===== src/rtl/alu_seq_if.sv =====
// Request/response bundle for alu_seq: input handshake plus registered result flags.
interface alu_seq_if #(parameter int WIDTH = 8);
  logic             in_valid;
  logic             in_ready;
  logic [3:0]       alu_cmd;
  logic [WIDTH-1:0] inA;
  logic [WIDTH-1:0] inB;
  logic             shiftcarry_in;
  logic             out_valid;
  logic [WIDTH-1:0] rslt;
  logic [WIDTH-1:0] rslt_hi;
  logic             shiftcarry_out;
  logic             zero;
  logic             cmd_err;

  modport master (
    output in_valid, alu_cmd, inA, inB, shiftcarry_in,
    input  in_ready, out_valid, rslt, rslt_hi, shiftcarry_out, zero, cmd_err
  );

  modport slave (
    input  in_valid, alu_cmd, inA, inB, shiftcarry_in,
    output in_ready, out_valid, rslt, rslt_hi, shiftcarry_out, zero, cmd_err
  );
endinterface


===== src/rtl/alu_seq.sv =====
// Registered multi-cycle ALU: logic/arith ops in one EXEC cycle, shift-add MUL and
// N-bit shifts iterate one step per BUSY cycle; result registers update on completion.
module alu_seq #(
  parameter int WIDTH = 8,
  parameter int SHW   = $clog2(WIDTH)
) (
  input  logic       clk,
  input  logic       rst_n,
  alu_seq_if.slave   bus
);
  typedef enum logic [1:0] {S_IDLE = 2'd0, S_EXEC = 2'd1, S_BUSY = 2'd2} state_t;
  localparam int CW = $clog2(WIDTH + 1);
  localparam logic [3:0] C_AND = 4'd0, C_XOR = 4'd1, C_OR = 4'd2, C_LSL = 4'd3,
                         C_LSR = 4'd4, C_ADD = 4'd5, C_SUB = 4'd6, C_PASS = 4'd7,
                         C_MUL = 4'd8, C_SHLN = 4'd10, C_SHRN = 4'd11;

  state_t           r_state, w_state_nxt;
  logic [3:0]       r_cmd;
  logic [WIDTH-1:0] r_a, r_lo, r_hi;
  logic             r_cin;
  logic [CW-1:0]    r_cnt;
  logic [WIDTH-1:0] r_rslt, r_rslt_hi;
  logic             r_cout, r_zero, r_err, r_ovld;

  logic             w_accept, w_iter, w_last, w_done, w_ready;
  logic [CW-1:0]    w_n;
  logic [WIDTH-1:0] w_shl, w_shr, w_res;
  logic             w_c, w_err;
  logic [WIDTH:0]   w_mul_sum;
  logic [2*WIDTH-1:0] w_mul_next;
  logic [WIDTH-1:0] w_fin_lo, w_fin_hi;
  logic             w_fin_c, w_fin_err;

  assign w_accept   = bus.in_valid && (r_state == S_IDLE);
  assign w_n        = CW'(r_lo[SHW-1:0]);
  assign w_iter     = (r_cmd == C_MUL) || (((r_cmd == C_SHLN) || (r_cmd == C_SHRN)) && (w_n != '0));
  assign w_last     = (r_cnt == CW'(1));
  assign w_done     = ((r_state == S_EXEC) && !w_iter) || ((r_state == S_BUSY) && w_last);
  assign w_shl      = {r_a[WIDTH-2:0], r_cin};
  assign w_shr      = {r_cin, r_a[WIDTH-1:1]};
  // Shift-add step: r_lo starts as B and is consumed LSB-first while the product fills in from the top.
  assign w_mul_sum  = {1'b0, r_hi} + (r_lo[0] ? {1'b0, r_a} : '0);
  assign w_mul_next = {w_mul_sum, r_lo[WIDTH-1:1]};

  // Single-cycle results, evaluated in EXEC
  always_comb begin
    w_res = '0;
    w_c   = 1'b0;
    w_err = 1'b0;
    case (r_cmd)
      C_AND:  w_res = r_a & r_lo;
      C_XOR:  w_res = r_a ^ r_lo;
      C_OR:   w_res = r_a | r_lo;
      C_LSL:  begin w_res = w_shl; w_c = r_a[WIDTH-1]; end
      C_LSR:  begin w_res = w_shr; w_c = r_a[0]; end
      C_ADD:  {w_c, w_res} = {1'b0, r_a} + {1'b0, r_lo};
      C_SUB:  {w_c, w_res} = {1'b0, r_a} + {1'b0, ~r_lo} + {{WIDTH{1'b0}}, 1'b1};
      C_PASS: w_res = r_a;
      C_MUL:  w_res = '0;
      C_SHLN, C_SHRN: w_res = r_a;
      default: w_err = 1'b1;
    endcase
  end

  always_ff @(posedge clk or negedge rst_n) begin
    if (!rst_n) r_state <= S_IDLE;
    else        r_state <= w_state_nxt;
  end

  always_comb begin
    w_state_nxt = r_state;
    case (r_state)
      S_IDLE:  if (bus.in_valid) w_state_nxt = S_EXEC;
      S_EXEC:  w_state_nxt = w_iter ? S_BUSY : S_IDLE;
      S_BUSY:  if (w_last) w_state_nxt = S_IDLE;
      default: w_state_nxt = S_IDLE;
    endcase
  end

  always_comb begin
    w_ready   = (r_state == S_IDLE);
    w_fin_lo  = w_res;
    w_fin_hi  = '0;
    w_fin_c   = w_c;
    w_fin_err = w_err;
    if (r_state == S_BUSY) begin
      w_fin_err = 1'b0;
      case (r_cmd)
        C_MUL:   begin {w_fin_hi, w_fin_lo} = w_mul_next; w_fin_c = 1'b0; end
        C_SHLN:  begin w_fin_lo = w_shl; w_fin_c = r_a[WIDTH-1]; end
        C_SHRN:  begin w_fin_lo = w_shr; w_fin_c = r_a[0]; end
        default: ;
      endcase
    end
  end

  always_ff @(posedge clk or negedge rst_n) begin
    if (!rst_n) begin
      r_cmd     <= '0;
      r_a       <= '0;
      r_lo      <= '0;
      r_hi      <= '0;
      r_cin     <= 1'b0;
      r_cnt     <= '0;
      r_rslt    <= '0;
      r_rslt_hi <= '0;
      r_cout    <= 1'b0;
      r_zero    <= 1'b0;
      r_err     <= 1'b0;
      r_ovld    <= 1'b0;
    end else begin
      if (w_accept) begin
        r_cmd <= bus.alu_cmd;
        r_a   <= bus.inA;
        r_lo  <= bus.inB;
        r_cin <= bus.shiftcarry_in;
      end else if (r_state == S_EXEC) begin
        r_hi  <= '0;
        r_cnt <= (r_cmd == C_MUL) ? CW'(WIDTH) : w_n;
      end else if (r_state == S_BUSY) begin
        r_cnt <= r_cnt - CW'(1);
        case (r_cmd)
          C_MUL:   {r_hi, r_lo} <= w_mul_next;
          C_SHLN:  r_a <= w_shl;
          C_SHRN:  r_a <= w_shr;
          default: ;
        endcase
      end
      r_ovld <= w_done;
      if (w_done) begin
        r_rslt    <= w_fin_lo;
        r_rslt_hi <= w_fin_hi;
        r_cout    <= w_fin_c;
        r_err     <= w_fin_err;
        r_zero    <= ({w_fin_hi, w_fin_lo} == '0);
      end
    end
  end

  assign bus.in_ready       = w_ready;
  assign bus.out_valid      = r_ovld;
  assign bus.rslt           = r_rslt;
  assign bus.rslt_hi        = r_rslt_hi;
  assign bus.shiftcarry_out = r_cout;
  assign bus.zero           = r_zero;
  assign bus.cmd_err        = r_err;
endmodule


===== src/flat_wrapper.sv =====
// flat-port wrapper written by rule: the top's interface ports become plain ports
module alu_seq_flat 
#(
  parameter int WIDTH = 8,
  parameter int SHW   = $clog2(WIDTH)
)
  (clk, rst_n, bus_in_valid, bus_alu_cmd, bus_inA, bus_inB, bus_shiftcarry_in, bus_in_ready, bus_out_valid, bus_rslt, bus_rslt_hi, bus_shiftcarry_out, bus_zero, bus_cmd_err);
  alu_seq_if #(.WIDTH(WIDTH)) bus_i ();
  input  logic clk;
  input  logic rst_n;
  input wire logic [$bits(bus_i.in_valid)-1:0] bus_in_valid;
  input wire logic [$bits(bus_i.alu_cmd)-1:0] bus_alu_cmd;
  input wire logic [$bits(bus_i.inA)-1:0] bus_inA;
  input wire logic [$bits(bus_i.inB)-1:0] bus_inB;
  input wire logic [$bits(bus_i.shiftcarry_in)-1:0] bus_shiftcarry_in;
  output wire logic [$bits(bus_i.in_ready)-1:0] bus_in_ready;
  output wire logic [$bits(bus_i.out_valid)-1:0] bus_out_valid;
  output wire logic [$bits(bus_i.rslt)-1:0] bus_rslt;
  output wire logic [$bits(bus_i.rslt_hi)-1:0] bus_rslt_hi;
  output wire logic [$bits(bus_i.shiftcarry_out)-1:0] bus_shiftcarry_out;
  output wire logic [$bits(bus_i.zero)-1:0] bus_zero;
  output wire logic [$bits(bus_i.cmd_err)-1:0] bus_cmd_err;
  assign bus_i.in_valid = bus_in_valid;
  assign bus_i.alu_cmd = bus_alu_cmd;
  assign bus_i.inA = bus_inA;
  assign bus_i.inB = bus_inB;
  assign bus_i.shiftcarry_in = bus_shiftcarry_in;
  assign bus_in_ready = bus_i.in_ready;
  assign bus_out_valid = bus_i.out_valid;
  assign bus_rslt = bus_i.rslt;
  assign bus_rslt_hi = bus_i.rslt_hi;
  assign bus_shiftcarry_out = bus_i.shiftcarry_out;
  assign bus_zero = bus_i.zero;
  assign bus_cmd_err = bus_i.cmd_err;
  alu_seq #(.WIDTH(WIDTH), .SHW(SHW)) u_core (.clk(clk), .rst_n(rst_n), .bus(bus_i));
endmodule

===== config.mk =====
export PLATFORM = ihp-sg13g2
export DESIGN_NAME = alu_seq_flat
export DESIGN_NICKNAME = d
export VERILOG_FILES = /design/src/rtl/alu_seq_if.sv /design/src/rtl/alu_seq.sv /design/src/flat_wrapper.sv
export SDC_FILE = /design/constraint.sdc
export NUM_CORES = 1
export LEC_CHECK = 0
export BUFFER_PORTS_ARGS = -buffer_cell sg13g2_buf_1
export CAP_MARGIN = 10
export CORE_MARGIN = 25
export CORE_UTILIZATION = 35
export DETAILED_ROUTE_END_ITERATION = 10
export PLACE_DENSITY = 0.58
export SLEW_MARGIN = 15
export SYNTH_ARGS = -nofsm -noshare
export SYNTH_HDL_FRONTEND = slang
export SYNTH_SLANG_ARGS = --single-unit
export TNS_END_PERCENT = 20

===== constraint.sdc =====
create_clock -name clk -period 2 [get_ports clk]
set_input_delay 0.2 -clock clk [delete_from_list [all_inputs] [get_ports clk]]
set_output_delay 0.2 -clock clk [all_outputs]
set_load 0.005 [all_outputs]

==> results of run 1 <==
[critical path, stage by stage (launching register included)]
cell	delay, ns
dfrbpq_2	0.22
buf_4	0.13
nor2b_2	0.06
a221oi_1	0.28
buf_1	0.15
nor2_1	0.06
o21ai_1	0.11
nand4_1	0.15
o21ai_1	0.18
buf_1	0.11
buf_1	0.07
buf_1	0.06
buf_1	0.08
buf_1	0.08
a21oi_1	0.06
[how the worst min path moves through the flow]
| stage | endpoint |
|---|---|
| floorplan | u_core.bus.zero$_DFFE_PN0P_ |
| global placement | u_core.bus.rslt_hi[5]$_DFFE_PN0P_ |
| detailed placement | u_core.bus.rslt_hi[5]$_DFFE_PN0P_ |
| CTS | u_core.r_cmd[1]$_DFFE_PN0P_ |
| global route | u_core.r_cmd[0]$_DFFE_PN0P_ |
| finish | u_core.r_lo[4]$_DFFE_PN0P_ |
[metal layers]
layer | part of all wire | wire [um] | global-route usage | up-vias
Metal1 | - | - | - | 2751
Metal2 | 0.46 | 11500 | 0.175 | 2663
Metal3 | 0.43 | 10800 | 0.112 | 300
Metal4 | 0.099 | 2460 | 0.0114 | 12
Metal5 | 0.0033 | 81 | 0 | -
[cells in the mapped netlist, types with 4 or more instances]
library cell	number	area (um^2)
dfrbpq_1	55	2690
inv_1	27	147
o21ai_1	76	689
a21oi_1	39	354
xor2_1	7	102
nand2b_1	16	145
buf_2	17	154
a21o_1	11	140
a22oi_1	22	239
buf_8	10	236
nor3_1	22	200
mux2_1	26	472
or2_1	9	81.6
nor2b_1	28	254
nor2_1	70	508
nor4_1	8	87.1
nand3_1	27	245
nand2_1	92	668
nand4_1	28	305
inv_2	4	29.0
xnor2_1	14	203
nand3b_1	4	50.8
a221oi_1	21	305
buf_4	6	87.1
and2_1	13	118
buf_1	33	240
[state kept, by name (all words and copies together) (netlist names), 2 cells and up]
| register | count |
|---|---|
| u_core.r_lo | 8 |
| u_core.r_state | 2 |
| u_core.r_cmd | 4 |
| u_core.bus.rslt_hi | 8 |
| u_core.r_hi | 8 |
| u_core.r_a | 8 |
| u_core.bus.rslt | 8 |
| u_core.r_cnt | 4 |
[report_power, final]
part           internal, uW  switching, uW
clock network           334            297
logic                  1560           2360
registers              2000            294
total                  3900           2950
[through the flow]
step,area [um^2],std cells
floorplan,9070,707
global placement,9540,798
detailed placement,9540,798
CTS,9770,809
global route,9990,831
finish,9990,831
[final cells by class]
class,instances,area (um^2),share of cell area
clock buffers,9,212,0.0212
clock inverters,1,5.44,0.000545
inverters,31,178,0.0178
multi-input cells,555,5510,0.552
flip-flops and latches,55,2700,0.270
repair buffers,180,1390,0.139
[logic make-up after synthesis]
group / count (synthesis) / share of synthesized area
and+or+nand+nor: 336 / 0.322
xor gates and xnor gates: 21 / 0.0336
AOI/OAI and AO/OA: 170 / 0.192
muxes: 28 / 0.0564
DFF: 55 / 0.297
buffers and inverters: 97 / 0.0985
[repair_timing]
item	in CTS	in global routing
setup buffers	1	22
pin swaps	1	11
gates resized for setup	0	18
endpoints found under the setup margin	1	3
==> summary.txt, run 1 <==
Routing
  – Post-route ant nets: 0
  – DR vias: 5,726
  – Vias per inst: 6.89
  – Drt wl/cell: 29.9 um
  – DRT iter0 DRCs: 653
  – Detailed-route DRC error count: 0
  – Pre-antenna DRT Iters: 5
  – Final wirelength: 24,800 um

Floorplanning
  – Die Area: 44,500 um^2
  – Die width: 211 um
  – Die height: 211 um
  – Tapcell count: 0
  – Row count: 42
  – Core area: 25,500 um^2
  – Starting Density: 0.356
  – Ports: 45

Worst setup path
  – Element type at the critical path end: register
  – Reg2reg setup slack: 0.09 ns
  – R2R depth: 14
  – Worst-path fanout max: 8
  – Kind of start point of the critical path: register
  – RR Startpoint: u_core.r_a[0]$_DFFE_PN0P_
  – Arrival time worst endpoint: 1.97 ns
  – Critical R2R Capture: u_core.bus.rslt[5]$_DFFE_PN0P_
  – Critical path destination: u_core.bus.rslt[5]$_DFFE_PN0P_
  – CP startpoint: u_core.r_a[0]$_DFFE_PN0P_
  – Critical Path RT: 2.06 ns
  – CP Class: register to register

Power
  – P_leak: 0.993 uW
  – Cell area power density: 685 nW/um^2
  – Peak VDD IR: 0.0288 V
  – Post-route total power: 6850 uW

GRT
  – Pin count of the biggest net entering global routing: 9
  – Initial antenna violation count: 0
  – Global-route wire length before repair: 37,500 um
  – Total global-route track usage: 0.0725
  – Vias in the first global route: 5,527
  – Grt total ovfl: 0

Clock network
  – CTS Buffer Depth: 2
  – Latest clock arrival within the worst-skew pair: 0.19 ns
  – Clk pin slew, worst setup/hold paths: 0.04 ns
  – Cts-stage hold buffer count: 0
  – Clock sinks: 55
  – CTS buffer count: 9
  – Htree depth: 3
  – CTS tree: done
  – CTS Root Cell: buf_8

Layout
  – P&R area growth vs syn: 10.2%
  – Commonest non-fill, non-tap cells in the layout: buf_1 (158), nand2_1 (92), o21ai_1 (76), nor2_1 (70), dfrbpq_1 (53)
  – Fillers: 1,709
  – Final core utilization: 0.393
  – Fin nets: 856
  – Ant. Diodes: 0
  – Most common cell after layout, fill and taps aside: buf_1
  – Share of layout cells above drive strength 1: 0.0710

Timing
  – Final Setup Violations: 0
  – Setup TNS: 0 ns
  – Period utilisation layout: 0.957
  – Final worst slack: 0.0852 ns
  – Fin crit period: 1.91 ns
  – Worst-margin pin slew: 0.368 ns
  – Max-fanout violation count: 0
  – Final-report hold violation count: 0
  – Fmax: 0.522 GHz
  – Final slew viol count: 0
  – Worst hold margin: 0.171 ns
  – Relative slew slack: 0.853
  – Fin Clk Skew: 0.00974 ns

Place
  – Placer Congestion: 0.606
  – Port bufs: 44
  – Post-DP HPWL: 20,000 um
  – Pre-CTS WS: -0.0902 ns

Yosys
  – Yosys warns: 1
  – Flop and latch count out of synthesis: 55
  – Syn Nets: 731
  – Area of the mapped netlist: 9070 um^2
  – Netlist cell types: 41
  – Synth Flop Type: dfrbpq_1
  – Syn avg cell area: 12.8 um^2
  – Register area share after synthesis: 0.297
  – Gate Count Post-Synth: 707

Outcome
  – Outcome: finished, final reports clean

Hold path
  – HP Class: input pin to register
  – Hold_sp: bus_inB[4]
  – Hold depth: 3

Flow run
  – # Max-Cap Violations: 0
No activity file was read; power rests on OpenSTA's default activity.
==> run 2: changes to the inputs <==
--- a/config.mk
+++ b/config.mk
@@ -5,12 +5,14 @@
 export SDC_FILE = /design/constraint.sdc
 export NUM_CORES = 1
 export LEC_CHECK = 0
+export ABC_AREA = 1
 export BUFFER_PORTS_ARGS = -buffer_cell sg13g2_buf_1
 export CAP_MARGIN = 10
 export CORE_MARGIN = 25
 export CORE_UTILIZATION = 35
+export CTS_CLUSTER_DIAMETER = 100
 export DETAILED_ROUTE_END_ITERATION = 10
-export PLACE_DENSITY = 0.58
+export PLACE_DENSITY = 0.59
 export SLEW_MARGIN = 15
 export SYNTH_ARGS = -nofsm -noshare
 export SYNTH_HDL_FRONTEND = slang
==> run 2 against run 1 <==
  * Sequential cell count did not move
  * Critical path depth is 5 higher
  * Sequential power grew 5%
  * Core utilization decreased by 0.46 points
  * Cell count down 21%
  * Combinational power decreased by 37%
  * Area after synthesis shrank 19%
  * Clock power down 4.1%
  * Via count decreased by 29%
  * Hold slack gained 0.021 ns
  * Fmax grew 3.9%
  * Non-clock buffer count fell by 90
  * Critical path type unchanged
  * Highest routed layer is now Metal4
==> summary.txt, run 2 <==
Clock network
  – CTS Buffer Depth: 2
  – Latest clock arrival within the worst-skew pair: 0.18 ns
  – Post-CTS setup buffers: 0
  – CTS Root Cell: buf_8
  – Post-cts resize count: 0
  – Cts-stage hold buffer count: 0
  – Htree depth: 3
  – CTS buffer count: 9
  – Clock sinks: 55
  – Clk pin slew, worst setup/hold paths: 0.03 ns
  – CTS tree: done

Routing
  – Final wirelength: 16,900 um
  – DR vias: 4,042
  – Post-route ant nets: 0
  – Pre-antenna DRT Iters: 4
  – Routed length on Metal2: 9130 um
  – Detailed-route DRC error count: 0
  – Metal3 routed WL: 7060 um
  – DRT iter0 DRCs: 231
  – Routed Metal4 length: 729 um
  – Drt wl/cell: 25.8 um
  – Vias per inst: 6.16

Layout
  – Commonest non-fill, non-tap cells in the layout: nand2_1 (108), buf_1 (90), inv_1 (69), nor2_1 (66), dfrbpq_1 (55)
  – Share of layout cells above drive strength 1: 0.0808
  – Ant. Diodes: 0
  – Fin cells: 656
  – P&R area growth vs syn: 6.58%
  – Most common cell after layout, fill and taps aside: nand2_1
  – Fin nets: 681

Worst setup path
  – Worst-path fanout max: 6
  – Kind of start point of the critical path: register
  – R2R depth: 19
  – Crit-path cells: nand2_2 -> o21ai_1 -> nand2_1 -> nand2_1 -> nand2_2 -> nand2_2 -> nand2_2 -> nand2_1 -> nand2_2 -> nor2b_1 -> nor2b_1 -> nand2_1 -> a21oi_1 -> nand2_2 -> nor2_2 -> nand2_2 -> nor2b_2 -> nand2_2 -> nand2_2
  – Crit path largest cell delay: 0.26 ns
  – CP Class: register to register
  – Crit-path slowest cell: dfrbpq_1
  – RR Startpoint: u_core.r_lo[0]$_DFFE_PN0P_
  – Critical R2R Capture: u_core.bus.zero$_DFFE_PN0P_
  – Crit-path most repeated cell: nand2_2
  – Critical Path RT: 2.06 ns
  – Reg2reg setup slack: 0.16 ns
  – Element type at the critical path end: register
  – Arrival time worst endpoint: 1.91 ns

GRT
  – Total global-route track usage: 0.0601
  – Grt total ovfl: 0
  – Vias in the first global route: 4,135
  – Pin count of the biggest net entering global routing: 9
  – Global-route wire length before repair: 26,700 um
  – Initial antenna violation count: 0

Floorplanning
  – Core area: 20,100 um^2
  – Row count: 37
  – Die width: 195 um
  – Starting Density: 0.364
  – Die Area: 37,900 um^2
  – Tapcell count: 0
  – Die height: 195 um
  – Ports: 45

Timing
  – Fin Clk Skew: 0.00897 ns
  – Max-fanout violation count: 0
  – RSZ-0062 raised after global routing: false
  – Final-report hold violation count: 0
  – Worst-margin pin slew: 0.438 ns
  – Final worst slack: 0.157 ns
  – Final Setup Violations: 0
  – Fmax: 0.543 GHz
  – Final slew viol count: 0
  – Relative slew slack: 0.825
  – Setup TNS: 0 ns
  – Period utilisation layout: 0.921
  – Fin crit period: 1.84 ns
  – Worst hold margin: 0.192 ns

Hold path
  – Worst Hold Path EP: u_core.r_lo[1]$_DFFE_PN0P_
  – HP Class: input pin to register
  – Hold depth: 3
  – Hold_sp: bus_inB[1]

Place
  – Pre-CTS WS: 0.160 ns
  – Placed cell count: 645
  – Post-DP HPWL: 13,900 um
  – Placer Congestion: 0.476
  – Port bufs: 44

Yosys
  – Leading area contributor after synthesis: dfrbpq_1
  – Most frequent cell after synthesis: nand2_1
  – Gate Count Post-Synth: 583
  – Syn Nets: 607
  – Area of the mapped netlist: 7330 um^2
  – Netlist cell types: 31
  – Flop and latch count out of synthesis: 55
  – Top cells by area, synth: dfrbpq_1 (37%), nand2_1 (11%), nor2_1 (6.5%)
  – Top cells by count, synth: nand2_1 (108), inv_1 (68), nor2_1 (66)
  – Yosys warns: 1
  – Top cell type's share of synthesized area: 0.368
  – Syn avg cell area: 12.6 um^2
  – Synth Flop Type: dfrbpq_1
  – Register area share after synthesis: 0.368

Power
  – Peak VDD IR: 0.00822 V
  – P_leak: 0.795 uW
  – Cell area power density: 703 nW/um^2
  – Post-route total power: 5490 uW

Flow run
  – # Max-Cap Violations: 0

Outcome
  – Outcome: finished, final reports clean
-- run 2: cell count changes after synthesis, moves of 23 or more --
cell and change:
o21ai_1 -25, nand3_1 +23, nand4_1 -25, nand2_2 +30
inv_1 +41, mux2_1 -24
-- run 2: stage by stage --
stage,utilization,instance area [um^2]
2_1_floorplan,-,7330
3_3_place_gp,0.377,7590
3_5_place_dp,0.377,7590
4_1_cts,0.388,7810
5_1_grt,0.388,7810
6_report,0.388,7810
-- run 2: power by group --
group	internal (uW)	total, uW	switching [uW]
Clock	333	605	271
Combinational	884	2470	1590
Sequential	2120	2410	294
-- run 2: cell type report --
class / instances / area (um^2)
Clock inverter: 1 / 5.44
Fill cell: 1350 / 12300
Timing Repair Buffer: 90 / 653
Multi-Input combinational cell: 430 / 3850
Sequential cell: 55 / 2690
Inverter: 71 / 396
Clock buffer: 9 / 212
-- run 2: how the worst max path moves through the flow --
stage	start	to	slack, ns	cells past startpoint
6_report	u_core.r_lo[0]$_DFFE_PN0P_	u_core.bus.zero$_DFFE_PN0P_	0.16	19
5_1_grt	u_core.r_lo[0]$_DFFE_PN0P_	u_core.bus.zero$_DFFE_PN0P_	0.02	19
4_1_cts	u_core.r_lo[0]$_DFFE_PN0P_	u_core.bus.zero$_DFFE_PN0P_	0.15	18
3_5_place_dp	u_core.r_lo[0]$_DFFE_PN0P_	u_core.bus.zero$_DFFE_PN0P_	0.16	18
3_3_place_gp	u_core.r_lo[0]$_DFFE_PN0P_	u_core.bus.zero$_DFFE_PN0P_	0.22	18
2_1_floorplan	u_core.r_a[0]$_DFFE_PN0P_	u_core.bus.zero$_DFFE_PN0P_	0.44	20
-- run 2: critical path, delay by kind of cell, from the launching register on --
kind / cells / cell delay [ns]
AO/OA/AOI/OAI: 2 / 0.33
AND/OR/NAND/NOR: 17 / 1.14
flip-flops: 1 / 0.26
-- run 2: kinds of logic after synthesis --
group | after synthesis | share of synthesized area
AOI/OAI and AO/OA | 125 | 0.168
xor gates and xnor gates | 10 | 0.0198
buffers and inverters | 98 | 0.107
DFF | 55 | 0.368
muxes | 2 | 0.00495
and+or+nand+nor | 293 | 0.333
-- run 2: layer usage --
layer / vias to the layer above / part of all wire / global-route usage
Metal3: 91 / 0.42 / 0.0916
Metal2: 1856 / 0.54 / 0.154
Metal1: 2095 / - / -
Metal5: - / 0 / 0
Metal4: 0 / 0.043 / 0.00137
==> run 3: changes to the inputs <==
--- a/config.mk
+++ b/config.mk
@@ -10,9 +10,8 @@
 export CAP_MARGIN = 10
 export CORE_MARGIN = 25
 export CORE_UTILIZATION = 35
-export CTS_CLUSTER_DIAMETER = 100
 export DETAILED_ROUTE_END_ITERATION = 10
-export PLACE_DENSITY = 0.59
+export PLACE_DENSITY = 0.5
 export SLEW_MARGIN = 15
 export SYNTH_ARGS = -nofsm -noshare
 export SYNTH_HDL_FRONTEND = slang
==> constraint.sdc (replaced) <==
create_clock -name clk -period 2 [get_ports clk]
set_input_delay 0 -clock clk [delete_from_list [all_inputs] [get_ports clk]]
set_output_delay 0 -clock clk [all_outputs]
set_load 0.005 [all_outputs]
==> run 3 against run 2 <==
  * Register-to-register slack gained 0.06 ns
  * Total power grew 0.24%
  * Design area grew 1.8%
  * Clock power shrank 0.8%
  * Via count shrank 1.6%
  * Critical path depth shrank 1
  * Die area is the same
  * Combinational power is essentially flat
  * Global-route usage grew 0.16 points
  * Hold slack lost 0.18 ns
==> summary.txt, run 3 (synthesized netlist as in run 2, its figures left out) <==
Timing
  – Period utilisation layout: 0.891
  – Setup TNS: 0 ns
  – Final worst slack: 0.219 ns
  – Fmax: 0.561 GHz
  – Final Setup Violations: 0
  – Relative slew slack: 0.884
  – Worst-margin pin slew: 0.291 ns
  – Max-fanout violation count: 0
  – Worst hold margin: 0.0117 ns
  – RSZ-0062 raised after global routing: false
  – Fin Clk Skew: 0.00447 ns
  – Fin crit period: 1.78 ns
  – Final-report hold violation count: 0
  – Final slew viol count: 0

Power
  – P_leak: 0.783 uW
  – Cell area power density: 692 nW/um^2
  – Post-route total power: 5500 uW
  – Peak VDD IR: 0.0129 V

Clock network
  – Clk pin slew, worst setup/hold paths: 0.03 ns
  – CTS Root Cell: buf_8
  – CTS tree: done
  – Clock sinks: 55
  – CTS buffer count: 9
  – Latest clock arrival within the worst-skew pair: 0.18 ns
  – CTS Buffer Depth: 2
  – Htree depth: 3

Flow run
  – # Max-Cap Violations: 0

Layout
  – Most common cell after layout, fill and taps aside: nand2_1
  – Sequential standard cell area: 2700 um^2
  – Ant. Diodes: 0
  – Fin nets: 691
  – P&R area growth vs syn: 8.46%
  – Fillers: 1,353
  – Share of layout cells above drive strength 1: 0.0886
  – Final instance area: 7950 um^2
  – Area of the multi-input gates: 3850 um^2
  – Commonest non-fill, non-tap cells in the layout: nand2_1 (108), buf_1 (91), inv_1 (69), nor2_1 (66), dfrbpq_1 (52)

Floorplanning
  – Die height: 195 um
  – Starting Density: 0.364
  – Tapcell count: 0
  – Core area: 20,100 um^2
  – Row count: 37
  – Ports: 45
  – Die Area: 37,900 um^2
  – Die width: 195 um

Routing
  – Final wirelength: 17,500 um
  – Vias per inst: 5.97
  – Pre-antenna DRT Iters: 4
  – Post-route ant nets: 0
  – Metal3 routed WL: 8040 um
  – Detailed-route DRC error count: 0
  – DR vias: 3,978
  – Routed length on Metal2: 8870 um
  – Routed Metal4 length: 538 um
  – DRT iter0 DRCs: 267
  – Drt wl/cell: 26.2 um

Worst setup path
  – CP Class: register to register
  – Element type at the critical path end: register
  – Bufs and invs on worst path: 0
  – Worst-path fanout max: 6
  – R2R depth: 18
  – Crit path largest cell delay: 0.28 ns
  – Crit-path leading delay family: simple AND/OR/NAND/NOR gates
  – Reg2reg setup slack: 0.22 ns
  – RR Startpoint: u_core.r_lo[2]$_DFFE_PN0P_
  – Crit-path cells: xor2_1 -> nand2_1 -> nand2_1 -> nand2_2 -> nand2_2 -> nand2_2 -> nand2_1 -> nand2_2 -> nor2b_1 -> nor2b_1 -> nand2_1 -> a21oi_1 -> nand2_2 -> nor2_2 -> nand2_2 -> nor2b_2 -> nand2_2 -> nand2_2
  – Kind of start point of the critical path: register
  – Critical Path RT: 2.06 ns
  – Critical R2R Capture: u_core.bus.zero$_DFFE_PN0P_
  – Crit-path slowest cell: dfrbpq_1
  – Arrival time worst endpoint: 1.84 ns
  – Crit-path most repeated cell: nand2_2

GRT
  – Grt total ovfl: 0
  – Global-route wire length before repair: 27,200 um
  – Vias in the first global route: 4,146
  – Pin count of the biggest net entering global routing: 9
  – Initial antenna violation count: 0
  – Total global-route track usage: 0.0616

Place
  – Port bufs: 44
  – Pre-CTS WS: 0.150 ns
  – Post-DP HPWL: 14,300 um
  – Placer Congestion: 0.479
  – Area post-placement: 7610 um^2

Hold path
  – HP Class: input pin to register
  – Worst Hold Path EP: u_core.r_lo[2]$_DFFE_PN0P_
  – Hold_sp: bus_inB[2]
  – Hold depth: 3

Outcome
  – Outcome: finished, final reports clean
==> run 3: cell types whose count changed in the layout (fill, tap and decap cells not counted) <==
cell	delta
dfrbpq_2	+3
dlygate4sd3_1	+6
dfrbpq_1	-3
buf_2	+3
buf_1	+1
==> run 3: cell type report <==
cell class | instances | area share
multi-input cells | 430 | 0.485
flip-flops and latches | 55 | 0.339
repair buffers | 100 | 0.0988
inverters | 71 | 0.0497
clock buffers | 9 | 0.0267
clock inverters | 1 | 0.000684
==> run 3: timing repair <==
item,CTS,global route
setup buffers,0,3
resized for setup,0,4
endpoints found under the setup margin,0,2
hold endpoints to repair,6,0
hold buffers,6,0
==> run 3: stage by stage <==
stage | cells | util
after floorplan | 583 | -
after global placement | 647 | 0.378
after detailed placement | 647 | 0.378
after CTS | 663 | 0.393
after global routing | 666 | 0.395
final | 666 | 0.395
==> run 3: power breakdown <==
part | switching (uW) | total (uW) | internal (uW)
Combinational | 1580 | 2480 | 898
Clock | 266 | 600 | 333
Sequential | 300 | 2430 | 2130
Total | 2150 | 5500 | 3360
==> run 3: worst max path at each step <==
stage	startpoint	endpoint	slack, ns	cells past startpoint
after floorplan	u_core.r_a[0]$_DFFE_PN0P_	u_core.bus.zero$_DFFE_PN0P_	0.44	20
after global placement	u_core.r_a[1]$_DFFE_PN0P_	u_core.bus.zero$_DFFE_PN0P_	0.17	20
after detailed placement	u_core.r_a[1]$_DFFE_PN0P_	u_core.bus.zero$_DFFE_PN0P_	0.15	20
after CTS	u_core.r_lo[0]$_DFFE_PN0P_	u_core.bus.zero$_DFFE_PN0P_	0.13	18
after global routing	u_core.r_lo[2]$_DFFE_PN0P_	u_core.bus.zero$_DFFE_PN0P_	0.02	18
final	u_core.r_lo[2]$_DFFE_PN0P_	u_core.bus.zero$_DFFE_PN0P_	0.22	18
==> run 3: layer usage <==
layer / GRT usage / up-vias / share of wire
Metal5: 0 / - / 0
Metal4: 0 / 0 / 0.031
Metal3: 0.104 / 81 / 0.46
Metal2: 0.147 / 1790 / 0.51
Metal1: - / 2107 / -
==> run 3: tightest hold or removal path: stages <==
cell and delay [ns]:
buf_1 0.05, nand2_1 0.03, nand3_1 0.07
